--- src/rtl/pt_write_port_pkg.sv ---
// Shared frame-geometry constants, FSM state encoding and pixel address helper
// for the projective-transform write port (package pt_mem_defs).
package pt_mem_defs;

   localparam int H_RES        = 640;
   localparam int V_RES        = 480;
   localparam int ADDR_W       = 19;
   localparam int DATA_W       = 18;
   localparam int FIFO_AW      = 3;
   localparam int FRAME_PIXELS = H_RES * V_RES;

   typedef enum logic [1:0] {
      ST_IDLE  = 2'd0,
      ST_DRAIN = 2'd1,
      ST_CLEAR = 2'd2
   } pt_state_e;

   // y*640 + x built from shifts; the result wraps modulo 2^ADDR_W.
   function automatic logic [ADDR_W-1:0] xy_to_addr(input logic [9:0] x,
                                                    input logic [8:0] y);
      logic [ADDR_W-1:0] yw;
      yw = ADDR_W'(y);
      return (yw << 9) + (yw << 7) + ADDR_W'(x);
   endfunction

endpackage

--- src/rtl/pt_sync_fifo.sv ---
// Single-clock FIFO with occupancy count; push is ignored when full and
// pop is ignored when empty, so the caller may gate loosely.
module pt_sync_fifo #(
   parameter int AW = 3,
   parameter int W  = 37
) (
   input  logic          clk,
   input  logic          reset,
   input  logic          push,
   input  logic [W-1:0]  wdata,
   input  logic          pop,
   output logic [W-1:0]  rdata,
   output logic [AW:0]   count
);

   localparam int            DEPTH    = 1 << AW;
   localparam logic [AW:0]   FULL_CNT = (AW+1)'(DEPTH);

   logic [W-1:0]  mem_q [DEPTH];
   logic [AW-1:0] wr_ptr_q, wr_ptr_d;
   logic [AW-1:0] rd_ptr_q, rd_ptr_d;
   logic [AW:0]   count_q, count_d;
   logic          do_push, do_pop;

   always_comb begin
      do_push  = push && (count_q != FULL_CNT);
      do_pop   = pop && (count_q != '0);
      wr_ptr_d = wr_ptr_q;
      rd_ptr_d = rd_ptr_q;
      count_d  = count_q;
      if (do_push) begin
         wr_ptr_d = wr_ptr_q + 1'b1;
      end
      if (do_pop) begin
         rd_ptr_d = rd_ptr_q + 1'b1;
      end
      if (do_push && !do_pop) begin
         count_d = count_q + 1'b1;
      end else if (do_pop && !do_push) begin
         count_d = count_q - 1'b1;
      end
   end

   always_ff @(posedge clk) begin
      if (reset) begin
         wr_ptr_q <= '0;
         rd_ptr_q <= '0;
         count_q  <= '0;
      end else begin
         wr_ptr_q <= wr_ptr_d;
         rd_ptr_q <= rd_ptr_d;
         count_q  <= count_d;
      end
   end

   // Storage needs no reset: count gates every read of it.
   always_ff @(posedge clk) begin
      if (do_push) begin
         mem_q[wr_ptr_q] <= wdata;
      end
   end

   assign rdata = mem_q[rd_ptr_q];
   assign count = count_q;

endmodule

--- src/rtl/pt_write_port.sv ---
// Buffers transform pixel writes and issues them to ZBT SRAM in granted slots;
// also clears the frame. Optional PT_BOUNDS_CHECK_EN discards off-frame pixels.
module pt_write_port
   import pt_mem_defs::pt_state_e, pt_mem_defs::ST_IDLE, pt_mem_defs::ST_DRAIN,
          pt_mem_defs::ST_CLEAR, pt_mem_defs::xy_to_addr;
#(
   parameter int FIFO_AW = pt_mem_defs::FIFO_AW,
   parameter int H_RES   = pt_mem_defs::H_RES,
   parameter int V_RES   = pt_mem_defs::V_RES,
   parameter int ADDR_W  = pt_mem_defs::ADDR_W,
   parameter int DATA_W  = pt_mem_defs::DATA_W
) (
   input  logic              clk,
   input  logic              reset,
   input  logic              pt_wr,
   input  logic [9:0]        pt_x,
   input  logic [8:0]        pt_y,
   input  logic [DATA_W-1:0] pt_pixel_write,
   output logic              ptflag,
   input  logic              clear_req,
   output logic              clear_busy,
   input  logic              mem_grant,
   output logic              mem_req,
   output logic              mem_we,
   output logic [ADDR_W-1:0] mem_addr,
   output logic [DATA_W-1:0] mem_wdata,
   output logic              overflow,
   output pt_state_e         state_dbg
`ifdef PT_BOUNDS_CHECK_EN
   ,
   output logic [15:0]       oob_count
`endif
);

   // Handshake: the producer may drive pt_wr in the cycle after it sees ptflag=1;
   // a memory write transfers only in a cycle where mem_req && mem_grant, which is
   // exactly when mem_we=1; its data follows on mem_wdata two cycles later.

   localparam int                FW        = ADDR_W + DATA_W;
   localparam int                DEPTH     = 1 << FIFO_AW;
   localparam int                FRAME_N   = H_RES * V_RES;
   localparam logic [ADDR_W-1:0] LAST_ADDR = ADDR_W'(FRAME_N - 1);
   localparam logic [FIFO_AW:0]  FULL_CNT  = (FIFO_AW+1)'(DEPTH);
   localparam logic [FIFO_AW:0]  FLAG_MAX  = (FIFO_AW+1)'(DEPTH - 2);

   pt_state_e         state_q, state_d;
   logic [ADDR_W-1:0] clr_addr_q, clr_addr_d;
   logic              ptflag_q, ptflag_d;
   logic              overflow_q, overflow_d;
   logic              wd_s1_vld_q, wd_s1_vld_d;
   logic [DATA_W-1:0] wd_s1_q, wd_s1_d;
   logic [DATA_W-1:0] mem_wdata_q, mem_wdata_d;

   logic              push_en, pop_en, coord_oob, fifo_full;
   logic [FW-1:0]     fifo_wdata, fifo_rdata;
   logic [FIFO_AW:0]  fifo_count, fifo_count_nxt;
   logic [DATA_W-1:0] pipe_data;

`ifdef PT_BOUNDS_CHECK_EN
   logic [15:0] oob_count_q, oob_count_d;

   assign coord_oob = (int'(pt_x) >= H_RES) || (int'(pt_y) >= V_RES);
`else
   assign coord_oob = 1'b0;
`endif

   assign fifo_full  = (fifo_count == FULL_CNT);
   assign push_en    = pt_wr && !coord_oob && !fifo_full;
   assign fifo_wdata = {xy_to_addr(pt_x, pt_y), pt_pixel_write};

   pt_sync_fifo #(
      .AW (FIFO_AW),
      .W  (FW)
   ) u_fifo (
      .clk   (clk),
      .reset (reset),
      .push  (push_en),
      .wdata (fifo_wdata),
      .pop   (pop_en),
      .rdata (fifo_rdata),
      .count (fifo_count)
   );

   always_comb begin
      state_d     = state_q;
      clr_addr_d  = clr_addr_q;
      overflow_d  = overflow_q;
      mem_req     = 1'b0;
      mem_we      = 1'b0;
      mem_addr    = '0;
      pop_en      = 1'b0;
      pipe_data   = '0;

      if (pt_wr && !coord_oob && fifo_full) begin
         overflow_d = 1'b1;
      end

      case (state_q)
         ST_IDLE, ST_DRAIN: begin
            mem_req = (fifo_count != '0);
            if (mem_req) begin
               mem_addr = fifo_rdata[FW-1:DATA_W];
            end
            if (mem_req && mem_grant) begin
               mem_we    = 1'b1;
               pop_en    = 1'b1;
               pipe_data = fifo_rdata[DATA_W-1:0];
            end
            if (state_q == ST_IDLE) begin
               if (clear_req) begin
                  state_d = ST_DRAIN;
               end
            end else if (fifo_count == '0) begin
               state_d = ST_CLEAR;
            end
         end
         ST_CLEAR: begin
            mem_req  = 1'b1;
            mem_addr = clr_addr_q;
            if (mem_grant) begin
               mem_we = 1'b1;
               if (clr_addr_q == LAST_ADDR) begin
                  clr_addr_d = '0;
                  state_d    = ST_IDLE;
               end else begin
                  clr_addr_d = clr_addr_q + 1'b1;
               end
            end
         end
         default: begin
            state_d = ST_IDLE;
         end
      endcase

      fifo_count_nxt = fifo_count + (FIFO_AW+1)'(push_en) - (FIFO_AW+1)'(pop_en);
      // Registered from next-cycle values so the flag matches the cycle it is seen in.
      ptflag_d = (state_d == ST_IDLE) && (fifo_count_nxt <= FLAG_MAX);

      wd_s1_vld_d = mem_we;
      wd_s1_d     = pipe_data;
      mem_wdata_d = wd_s1_vld_q ? wd_s1_q : mem_wdata_q;
   end

`ifdef PT_BOUNDS_CHECK_EN
   always_comb begin
      oob_count_d = oob_count_q;
      if (pt_wr && coord_oob && (oob_count_q != 16'hFFFF)) begin
         oob_count_d = oob_count_q + 16'd1;
      end
   end

   always_ff @(posedge clk) begin
      if (reset) begin
         oob_count_q <= '0;
      end else begin
         oob_count_q <= oob_count_d;
      end
   end

   assign oob_count = oob_count_q;
`endif

   always_ff @(posedge clk) begin
      if (reset) begin
         state_q     <= ST_IDLE;
         clr_addr_q  <= '0;
         ptflag_q    <= 1'b0;
         overflow_q  <= 1'b0;
         wd_s1_vld_q <= 1'b0;
         wd_s1_q     <= '0;
         mem_wdata_q <= '0;
      end else begin
         state_q     <= state_d;
         clr_addr_q  <= clr_addr_d;
         ptflag_q    <= ptflag_d;
         overflow_q  <= overflow_d;
         wd_s1_vld_q <= wd_s1_vld_d;
         wd_s1_q     <= wd_s1_d;
         mem_wdata_q <= mem_wdata_d;
      end
   end

   assign ptflag     = ptflag_q;
   assign clear_busy = (state_q != ST_IDLE);
   assign overflow   = overflow_q;
   assign mem_wdata  = mem_wdata_q;
   assign state_dbg  = state_q;

endmodule
--- config.mk ---
export PLATFORM = asap7
export DESIGN_NAME = pt_write_port
export DESIGN_NICKNAME = d
export VERILOG_FILES = /design/src/rtl/pt_write_port_pkg.sv /design/src/rtl/pt_sync_fifo.sv /design/src/rtl/pt_write_port.sv
export SDC_FILE = /design/constraint.sdc
export NUM_CORES = 1
export LEC_CHECK = 0
export ABC_AREA = 1
export ABC_CLOCK_PERIOD_IN_PS = 620
export BUFFER_PORTS_ARGS = -buffer_cell BUFx2_ASAP7_75t_R
export CORE_MARGIN = 1.5
export CORE_UTILIZATION = 28
export CORNER = TC
export CTS_CLUSTER_DIAMETER = 20
export DETAILED_ROUTE_END_ITERATION = 6
export PLACE_DENSITY_LB_ADDON = 0.25
export SLEW_MARGIN = 10
export SYNTH_ARGS = -nofsm -noshare
export SYNTH_HDL_FRONTEND = slang
export SYNTH_SLANG_ARGS = --single-unit
--- constraint.sdc ---
# times in ps, capacitances in fF
create_clock -name clk -period 620 [get_ports clk]
set_input_delay 124 -clock clk [delete_from_list [all_inputs] [get_ports clk]]
set_output_delay 124 -clock clk [all_outputs]
set_load 0.5 [all_outputs]
==> metrics, run 1 <==
Clock Sinks=369; CTS root buf=BUFx8; WL M2=2.544 mm; outcome=finished, final reports clean; Cells after Synth=1903; Crit Path Class=flip-flop to output pin; max-cap violation count=0; class of the worst hold path=flip-flop to flip-flop; M3 routed WL=2.703 mm; Final Cycle Share=0.9268; synth top area cells=DFFHQNx1 (43%), AO21x1 (17%), NOR2x1 (9.3%), AOI21x1 (6.5%), AND2x2 (2.6%); core area=885.3 um2; Slew @ Worst Pin=198.2 ps; Synth cell types=38; Max Transition Viols Final=0; Worst path max stage delay=91 ps; slowest library cell on the worst path=DFFHQNx3; I/O Buffers=85; Worst setup SP type=flip-flop; Crit path required time=496 ps; start of the worst register-to-register path=u_fifo.count[1]; global-route wire length before repair=8.581 mm; antenna fix cells=0; Seq cells post-synth=369; vias=16191; area leader, netlist=DFFHQNx1; Max clock buf depth=3; GRT overflow=0; Initial DRC Count=320; Net Switching=886.5 uW; antenna viol nets, final=0; largest net degree at the start of global routing=79; CTS Hold Buffers Added=0; area post-placement=254.3 um2; Cell Area, Synth=249.6 um2; Max VDD drop=0.002873 V; Period minus WS final=574.6 ps; power per cell area=10820 nW/um2; Worst R2R End=u_fifo.mem_q[3][30]; Avg WL per Cell=2.616 um; Final setup violation count=0; gr usage total=0.06247; Critical Path AT=451 ps; fmax=1.740 GHz; setup bufs post-CTS=0; first-pass iteration count of the detailed router=4; via density per instance=7.370; post-DP HPWL=3.531 mm; DRC=0; Hold EP=u_fifo.mem_q[3][29]; Syn Nets=1949; CTS tree=done; min-delay src=u_fifo.mem_q[3][29]; Final Total Pwr=2856 uW; post_cts resized=0; register area share after synthesis=0.4310; register share of total power=0.444; Syn. warnings=1; GPL Wtd Cong=0.5339; total CTS buffers=21; Setup TNS Final=0 ps; Synth async-reset ratio=0; Sw Share=0.3104; Die X=32.86 um; Initial Utilization=0.2820; cell seen most often among critical-path stages=AO21x1; leak pwr=0.2284 uW; most used flip-flop cell after synthesis=DFFHQNx1; fin area=264.1 um2; Max H-tree Level=1; Worst-path clk slew=20 ps; Routed M4 length=368 um; share of layout cells above drive strength 1=0.1952; Pint=1969 uW; Comb pwr share=0.354; Worst Reg-to-Reg Cells=9; Die Ht=32.86 um; Crit Path Max Fanout=78; Fin Clk Skew=12.68 ps; syn_area_per_cell=0.1312 um2; WHS Path Cells=1; CP cell instances=INVx4, AO21x1, AO21x1, AO21x1, NAND2x1, AO32x1, BUFx2; stages on the worst setup path=7; Worst setup EP type=output pin; Post-Place Setup Slack=117.7 ps; area growth from synthesis to layout=5.776%; IO Pins=86; RSZ-0062 raised after global routing=false; Clock power frac=0.203; num rows=110; Reg2Reg Setup Slack=156 ps; worst path buffer plus inverter count=2; Yosys top cell area share=0.4310; vias in the first global route=14690; CP top delay family=compound AO/OA/AOI/OAI gates; die area=1080 um2; max_slew headroom=0.3807; Post-layout nets=1952; clock latency at the later pin of the worst-skew pair=96 ps; Final WS setup=45.39 ps; WL final=5.748 mm; final-report hold violation count=0
==> layout make-up <==
type	instances	area [um2]
fill	3915	621.2
multi-input combinational	1291	124.4
sequential	369	107.7
clock buffer	34	9.404
timing repair buffer	113	9.113
tap	276	8.048
inverter	110	5.030
clock inverter	4	0.3937
==> registers in the layout, indices dropped and copies added (netlist names), named ones only <==
signal	flops
u_fifo.wr_ptr_q	3
u_fifo.mem_q	296
state_dbg	2
clr_addr_q	19
overflow	1
mem_wdata	18
u_fifo.rd_ptr_q	3
wd_s1_q	18
u_fifo.count	4
ptflag	1
wd_s1_vld_q	1
==> cell families after synthesis <==
kind of cell / Yosys count / share of synthesized area
adder cells (fa/ha/maj): 5 / 0.003796
flip-flops: 369 / 0.4310
AND/OR/NAND/NOR: 497 / 0.1799
XOR/XNOR: 29 / 0.01869
buffers and inverters: 243 / 0.07061
AO/OA/AOI/OAI: 760 / 0.2960
==> power by group through the flow <==
stage	Combinational, uW	Sequential (uW)	Clock [uW]
floorplan	886	1270	0
global placement	1010	1290	0
detailed placement	1020	1290	0
CTS	1020	1270	587
global route	1070	1280	606
finish	1010	1270	578
==> cells in the mapped netlist (12+ instances only) <==
library cell  count
AND2x2           75
AND3x1           28
AO21x1          488
AO21x2           40
AO32x1           15
AOI21x1         140
BUFx2            84
BUFx3            24
BUFx6f           18
DFFHQNx1        369
INVx1           104
NAND2x1          75
NOR2x1          264
OA211x2          39
OA21x2           12
OAI21x1          20
OR3x1            22
XOR2x2           24
==> how the worst max path moves through the flow <==
| stage | startpoint | to |
|---|---|---|
| finish | flip-flop | mem_addr[11] |
| global route | flip-flop | mem_addr[18] |
| CTS | flip-flop | mem_addr[9] |
| detailed placement | pt_y[0] | u_fifo.mem_q[5][35] |
| global placement | pt_y[0] | u_fifo.mem_q[7][35] |
| floorplan | pt_y[0] | u_fifo.mem_q[0][35] |
==> placed cells by master (no fill, tap or decap), drive strengths merged, types with 2 or more instances in the layout <==
cell type and n:
BUF 147, NAND3 8, OAI21 20, AOI211 2, XOR2 25, AO21 528, NOR3 2, AO32 15
OA21 12, AND2 76, AND4 4, AOI21 140, XNOR2 4, DFFHQN 369, AND3 36, OR2 2
OAI22 4, OR3 22, AND5 2, NOR2 267, OA211 39, INV 114, NAND2 77, FA 4
==> per-layer routing <==
metal	up-vias	GRT usage	part of all wire
M2	9054	0.1555	0.44
M5	2	0.01145	0.023
M4	83	0.01013	0.064
M3	656	0.1254	0.47
M6	0	0	0
M1	6396	-	-
M7	-	0	0
==> metrics by stage <==
stage,cells,hold slack (ps),util
2_1_floorplan,1903,50.41,-
3_3_place_gp,2159,51.68,0.2872
3_5_place_dp,2159,52.96,0.2872
4_1_cts,2197,52.96,0.2983
5_1_grt,2197,55.16,0.2983
6_report,2197,53.13,0.2983
(Power assumes the default switching activity.)
==> inputs of run 2 (changes only) <==
==> constraint.sdc (replaced) <==
# times in ps, capacitances in fF
create_clock -name clk -period 620 [get_ports clk]
set_input_delay 155 -clock clk [delete_from_list [all_inputs] [get_ports clk]]
set_output_delay 155 -clock clk [all_outputs]
set_load 0.5 [all_outputs]
==> run 2 against run 1 <==
  * Clock skew is 2.3 ps lower
  * Largest cell class unchanged
  * Clock power down 3%
  * Critical path depth unchanged
  * Fmax fell by 5.8%
  * Combinational power barely moved
  * First-iteration DRC count decreased by 2.5%
  * Sequential power is essentially flat
  * Setup slack worse by 35 ps
  * Routed wire length rose by 0.57%
  * Largest power group unchanged
  * Non-clock buffer count shrank 4
==> metrics, run 2 (same netlist as run 1, synthesis figures left out) <==
cell seen most often among critical-path stages=AO21x1; DRC=0; max-cap violation count=0; antenna viol nets, final=0; max_slew headroom=0.1402; share of layout cells above drive strength 1=0.1940; Worst-path clk slew=16 ps; WL final=5.781 mm; Initial DRC Count=312; Worst path max stage delay=76 ps; Fin Clk Skew=10.34 ps; Largest regs=u_fifo.mem_q (296), clr_addr_q (19); worst path buffer plus inverter count=2; CTS Hold Buffers Added=0; leak pwr=0.2274 uW; slowest library cell on the worst path=DFFHQNx3; fmax=1.640 GHz; Period minus WS final=609.7 ps; multi-input combinational cell area=124.4 um2; gr usage total=0.06248; class of the worst hold path=flip-flop to flip-flop; Avg WL per Cell=2.635 um; die area=1080 um2; GRT overflow=0; GPL Wtd Cong=0.5325; final-report hold violation count=0; num rows=110; Initial Utilization=0.2820; via density per instance=7.407; Worst setup EP type=output pin; fill count=3942; Post-layout nets=1949; post_cts resized=0; Final Cycle Share=0.9834; vias in the first global route=14734; commonest non-fill, non-tap cell in the layout=AO21x1; CTS root buf=BUFx8; vias=16252; Critical Path AT=455 ps; Final setup violation count=0; area growth from synthesis to layout=5.613%; Clock Sinks=369; Max Transition Viols Final=0; outcome=finished, final reports clean; antenna fix cells=0; Crit Path Max Fanout=148; setup bufs post-CTS=0; Die Ht=32.86 um; most frequent cells in the layout=AO21x1 (488), DFFHQNx1 (366), NOR2x1 (264); CTS tree=done; Max H-tree Level=1; Biggest register=u_fifo.mem_q; M3 routed WL=2.710 mm; Setup TNS Final=0 ps; Die X=32.86 um; CP cell instances=BUFx10, AO21x1, AO21x1, AO21x1, NAND2x1, AO32x1, BUFx2; Worst setup SP type=flip-flop; final hold slack=51.93 ps; post-DP HPWL=3.441 mm; I/O Buffers=85; CP top delay family=compound AO/OA/AOI/OAI gates; global-route wire length before repair=8.588 mm; Final Total Pwr=2841 uW; clock latency at the later pin of the worst-skew pair=94 ps; first-pass iteration count of the detailed router=4; Crit Path Class=flip-flop to output pin; power per cell area=10770 nW/um2; total CTS buffers=22; Crit path required time=465 ps; Max VDD drop=0.003137 V; Max Used Layer=M5; Max clock buf depth=3; Routed M4 length=381 um; Slew @ Worst Pin=275.1 ps; IO Pins=86; RSZ-0062 raised after global routing=false; Seq. cell area=107.7 um2; largest net degree at the start of global routing=149; Largest register FFs=296; WL M2=2.548 mm; core area=885.3 um2
==> run 2: power breakdown <==
part | switching (uW) | internal [uW] | total (uW)
sequential | 149 | 1110 | 1260
combinational | 485 | 531 | 1020
clock | 261 | 300 | 561
==> run 2: layer usage <==
metal | GRT usage | vias to the layer above
M7 | 0 | -
M6 | 0 | 0
M5 | 0.01215 | 0
M4 | 0.01126 | 92
M3 | 0.1241 | 672
M2 | 0.1556 | 9099
M1 | - | 6389
==> run 2: worst reg2reg max path: stages (launching register included) <==
cell and delay [ps]:
DFFHQNx1 80, INVx3 25, OR3x1 26, OA21x2 43, INVx3 18, NOR2x2 20
AND3x2 35, BUFx6f 55, INVx1 73, AND2x2 40, AOI21x1 13
==> run 2: through the flow <==
stage               area [um2]  std cells  setup WS (ps)  utilization
floorplan                249.6       1903          147.1            -
global placement         254.1       2155          87.77       0.2870
detailed placement       254.1       2155          76.32       0.2870
CTS                      263.7       2194          33.92       0.2978
global route             263.7       2194          17.99       0.2978
finish                   263.7       2194          10.31       0.2978
==> run 2: worst paths after layout <==
check / start / end / slack (ps) / depth (start not counted)
setup / recovery: flip-flop / mem_addr[13] / 10 / 7
hold / removal: u_fifo.mem_q[3][29] / u_fifo.mem_q[3][29] / 52 / 1
setup reg to reg: u_fifo.count[1] / u_fifo.mem_q[1][34] / 175 / 10
hold reg to reg: u_fifo.mem_q[3][29] / u_fifo.mem_q[3][29] / 52 / 1
==> run 2: final cells by class <==
cell class / instances / share of cell area
well taps: 276 / 0.03053
flip-flops and latches: 369 / 0.4083
repair buffers: 109 / 0.03390
inverters: 110 / 0.01908
multi-input cells: 1291 / 0.4719
clock buffers: 32 / 0.03290
clock inverters: 7 / 0.003373
==> inputs of run 3 (changes only) <==
--- a/config.mk
+++ b/config.mk
@@ -13,8 +13,11 @@
 export CORNER = TC
 export CTS_CLUSTER_DIAMETER = 20
 export DETAILED_ROUTE_END_ITERATION = 6
+export MAX_ROUTING_LAYER = M5
 export PLACE_DENSITY_LB_ADDON = 0.25
 export SLEW_MARGIN = 10
 export SYNTH_ARGS = -nofsm -noshare
 export SYNTH_HDL_FRONTEND = slang
+export SYNTH_HIERARCHICAL = 1
+export SYNTH_MINIMUM_KEEP_SIZE = 0
 export SYNTH_SLANG_ARGS = --single-unit
==> run 3 against run 2 <==
  * Routed wire length decreased by 5.4%
  * Fmax increased by 5.6%
  * Sequential share of layout area decreased by 0.29 points
  * Power decreased by 2.2%
  * Via count decreased by 1.4%
  * Largest cell class unchanged
  * Combinational power decreased by 4%
  * Design area increased by 0.71%
  * Count of clock-buffer cells in the layout increased by 3
==> metrics, run 3 <==
Syn Nets=1978; cell seen most often among critical-path stages=AO21x1; most frequent cells in the layout=AO21x1 (420), DFFHQNx1 (367), NAND2x1 (358); WHS Path Cells=1; syn_area_per_cell=0.1317 um2; Fin Clk Skew=9.023 ps; CTS tree=done; Period minus WS final=577.2 ps; setup bufs post-CTS=0; slowest library cell on the worst path=DFFHQNx3; Pint=1924 uW; Max clock buf depth=3; Seq. cell area=107.6 um2; Max VDD drop=0.002755 V; Die Ht=33.16 um; gr usage total=0.07569; total CTS buffers=23; power per cell area=10460 nW/um2; fill count=3987; max_slew headroom=0.3602; commonest non-fill, non-tap cell in the layout=AO21x1; clock latency at the later pin of the worst-skew pair=94 ps; Comb pwr share=0.352; Crit Path Class=flip-flop to output pin; CP top delay family=compound AO/OA/AOI/OAI gates; Clock Sinks=369; outcome=finished, final reports clean; Crit Path Max Fanout=148; worst path buffer plus inverter count=2; antenna fix cells=0; Worst-path clk slew=16 ps; post_cts resized=0; Slew @ Worst Pin=204.7 ps; area post-placement=254.7 um2; synth top area cells=DFFHQNx1 (42%), AO21x1 (14%), NAND2x1 (12%), OA21x2 (11%), BUFx2 (2.4%); antenna viol nets, final=0; Post-layout nets=1967; most used flip-flop cell after synthesis=DFFHQNx1; Worst setup SP type=flip-flop; max-cap violation count=0; Sw Share=0.3075; multi-input combinational cell area=125.6 um2; Final Cycle Share=0.9310; Critical Path AT=422 ps; Biggest register=u_fifo/mem_q; fmax=1.733 GHz; Final setup violation count=0; die area=1099 um2; top-count cell post-synth=AO21x1; first-pass iteration count of the detailed router=5; class of the worst hold path=flip-flop to flip-flop; Worst Reg-to-Reg Cells=13; Commonest cells post-synth=AO21x1 (420), DFFHQNx1 (369), NAND2x1 (358); Reg2Reg Setup Slack=151 ps; register share of total power=0.431; Max Transition Viols Final=0; num rows=111; Net Switching=854.2 uW; share of layout cells above drive strength 1=0.2616; global-route wire length before repair=8.328 mm; CTS root buf=BUFx8; Hold EP=u_fifo/rd_ptr_q[2]; core area=903.1 um2; IO Pins=86; register area share after synthesis=0.4226; Synth async-reset ratio=0; post-DP HPWL=3.162 mm; Initial DRC Count=204; largest net degree at the start of global routing=149; leak pwr=0.2415 uW; Cell Area, Synth=254.6 um2; CP cell instances=BUFx10, AO21x1, AO21x1, AO21x1, NAND2x1, AO32x1, BUFx2; I/O Buffers=85; Die X=33.16 um; Largest regs=u_fifo/mem_q (296), clr_addr_q (19); min-delay src=u_fifo/rd_ptr_q[2]; Worst R2R End=u_fifo/count[2]; Cells after Synth=1933; via density per instance=7.229; Largest register FFs=296; vias=16020; Crit path required time=465 ps; Syn. warnings=33; GPL Wtd Cong=0.5719; GRT overflow=0; Synth cell types=38; Max H-tree Level=1; Initial Utilization=0.2820; area leader, netlist=DFFHQNx1; Worst setup EP type=output pin; WL final=5.469 mm; Seq cells post-synth=369; area growth from synthesis to layout=4.277%; DRC=0; final-report hold violation count=0; RSZ-0062 raised after global routing=false; fin area=265.5 um2; Yosys top cell area share=0.4226; CTS Hold Buffers Added=0; start of the worst register-to-register path=u_fifo/count[1]; Setup TNS Final=0 ps; Clock power frac=0.217; Avg WL per Cell=2.468 um; Worst path max stage delay=76 ps; vias in the first global route=14881
run 3: cell count changes after synthesis, moves of 22 or more:
cell	before	now
AND2x2	75	21
AO21x1	488	420
AO21x2	40	1
AOI21x1	140	21
BUFx3	24	2
NAND2x1	75	358
NOR2x1	264	68
OA21x2	12	274
run 3: worst max path at each step:
stage | from | to | slack, ps | cells past startpoint
final | flip-flop | mem_addr[3] | 43 | 7
after detailed placement | pt_y[0] | u_fifo/mem_q[3][34] | 121 | 10
after floorplan | pt_y[0] | u_fifo/mem_q[0][34] | 177 | 9
after CTS | flip-flop | mem_addr[3] | 43 | 7
after global placement | pt_y[0] | u_fifo/mem_q[0][34] | 122 | 10
after global routing | flip-flop | mem_addr[4] | 27 | 7
run 3: cells by family (layout without fill, tap and decap cells):
kind of cell / count (synthesis) / in the layout / synth area share
simple gates: 517 / 517 / 0.1836
fa+ha+maj: 3 / 3 / 0.002405
buf+inv: 245 / 250 / 0.08405
xor+xnor: 27 / 27 / 0.01729
compound gates: 772 / 772 / 0.2901
flops: 369 / 369 / 0.4226
run 3: power by group through the flow:
| stage | Combinational, uW | Sequential, uW | Clock, uW |
|---|---|---|---|
| after floorplan | 851 | 1210 | 0 |
| after global placement | 977 | 1220 | 0 |
| after detailed placement | 984 | 1220 | 0 |
| after CTS | 987 | 1200 | 613 |
| after global routing | 1030 | 1210 | 633 |
| final | 977 | 1200 | 603 |
run 3: layout make-up:
type                    instances  area share
repair buffers                105     0.03234
well taps                     278     0.03053
inverters                     104     0.01790
flip-flops and latches        369      0.4054
multi-input cells            1319      0.4732
clock inverters                 6    0.004118
clock buffers                  35     0.03657
run 3: stage by stage:
stage	hold WS, ps	util	worst slack [ps]	std cells	total power, uW
2_1_floorplan	57.22	-	177.2	1933	2063
3_3_place_gp	59.24	0.2821	121.9	2175	2198
3_5_place_dp	59.88	0.2821	120.8	2175	2207
4_1_cts	59.83	0.2940	42.60	2216	2799
5_1_grt	60.28	0.2940	26.52	2216	2874
6_report	59.22	0.2940	42.81	2216	2778
run 3: per-layer routing:
| layer | track usage | wire length [um] |
|---|---|---|
| M2 | 0.1431 | 2452 |
| M3 | 0.1158 | 2564 |
| M4 | 0.01084 | 299 |
| M5 | 0.01301 | 153 |
| M6 | - | 0 |
| M7 | - | 0 |
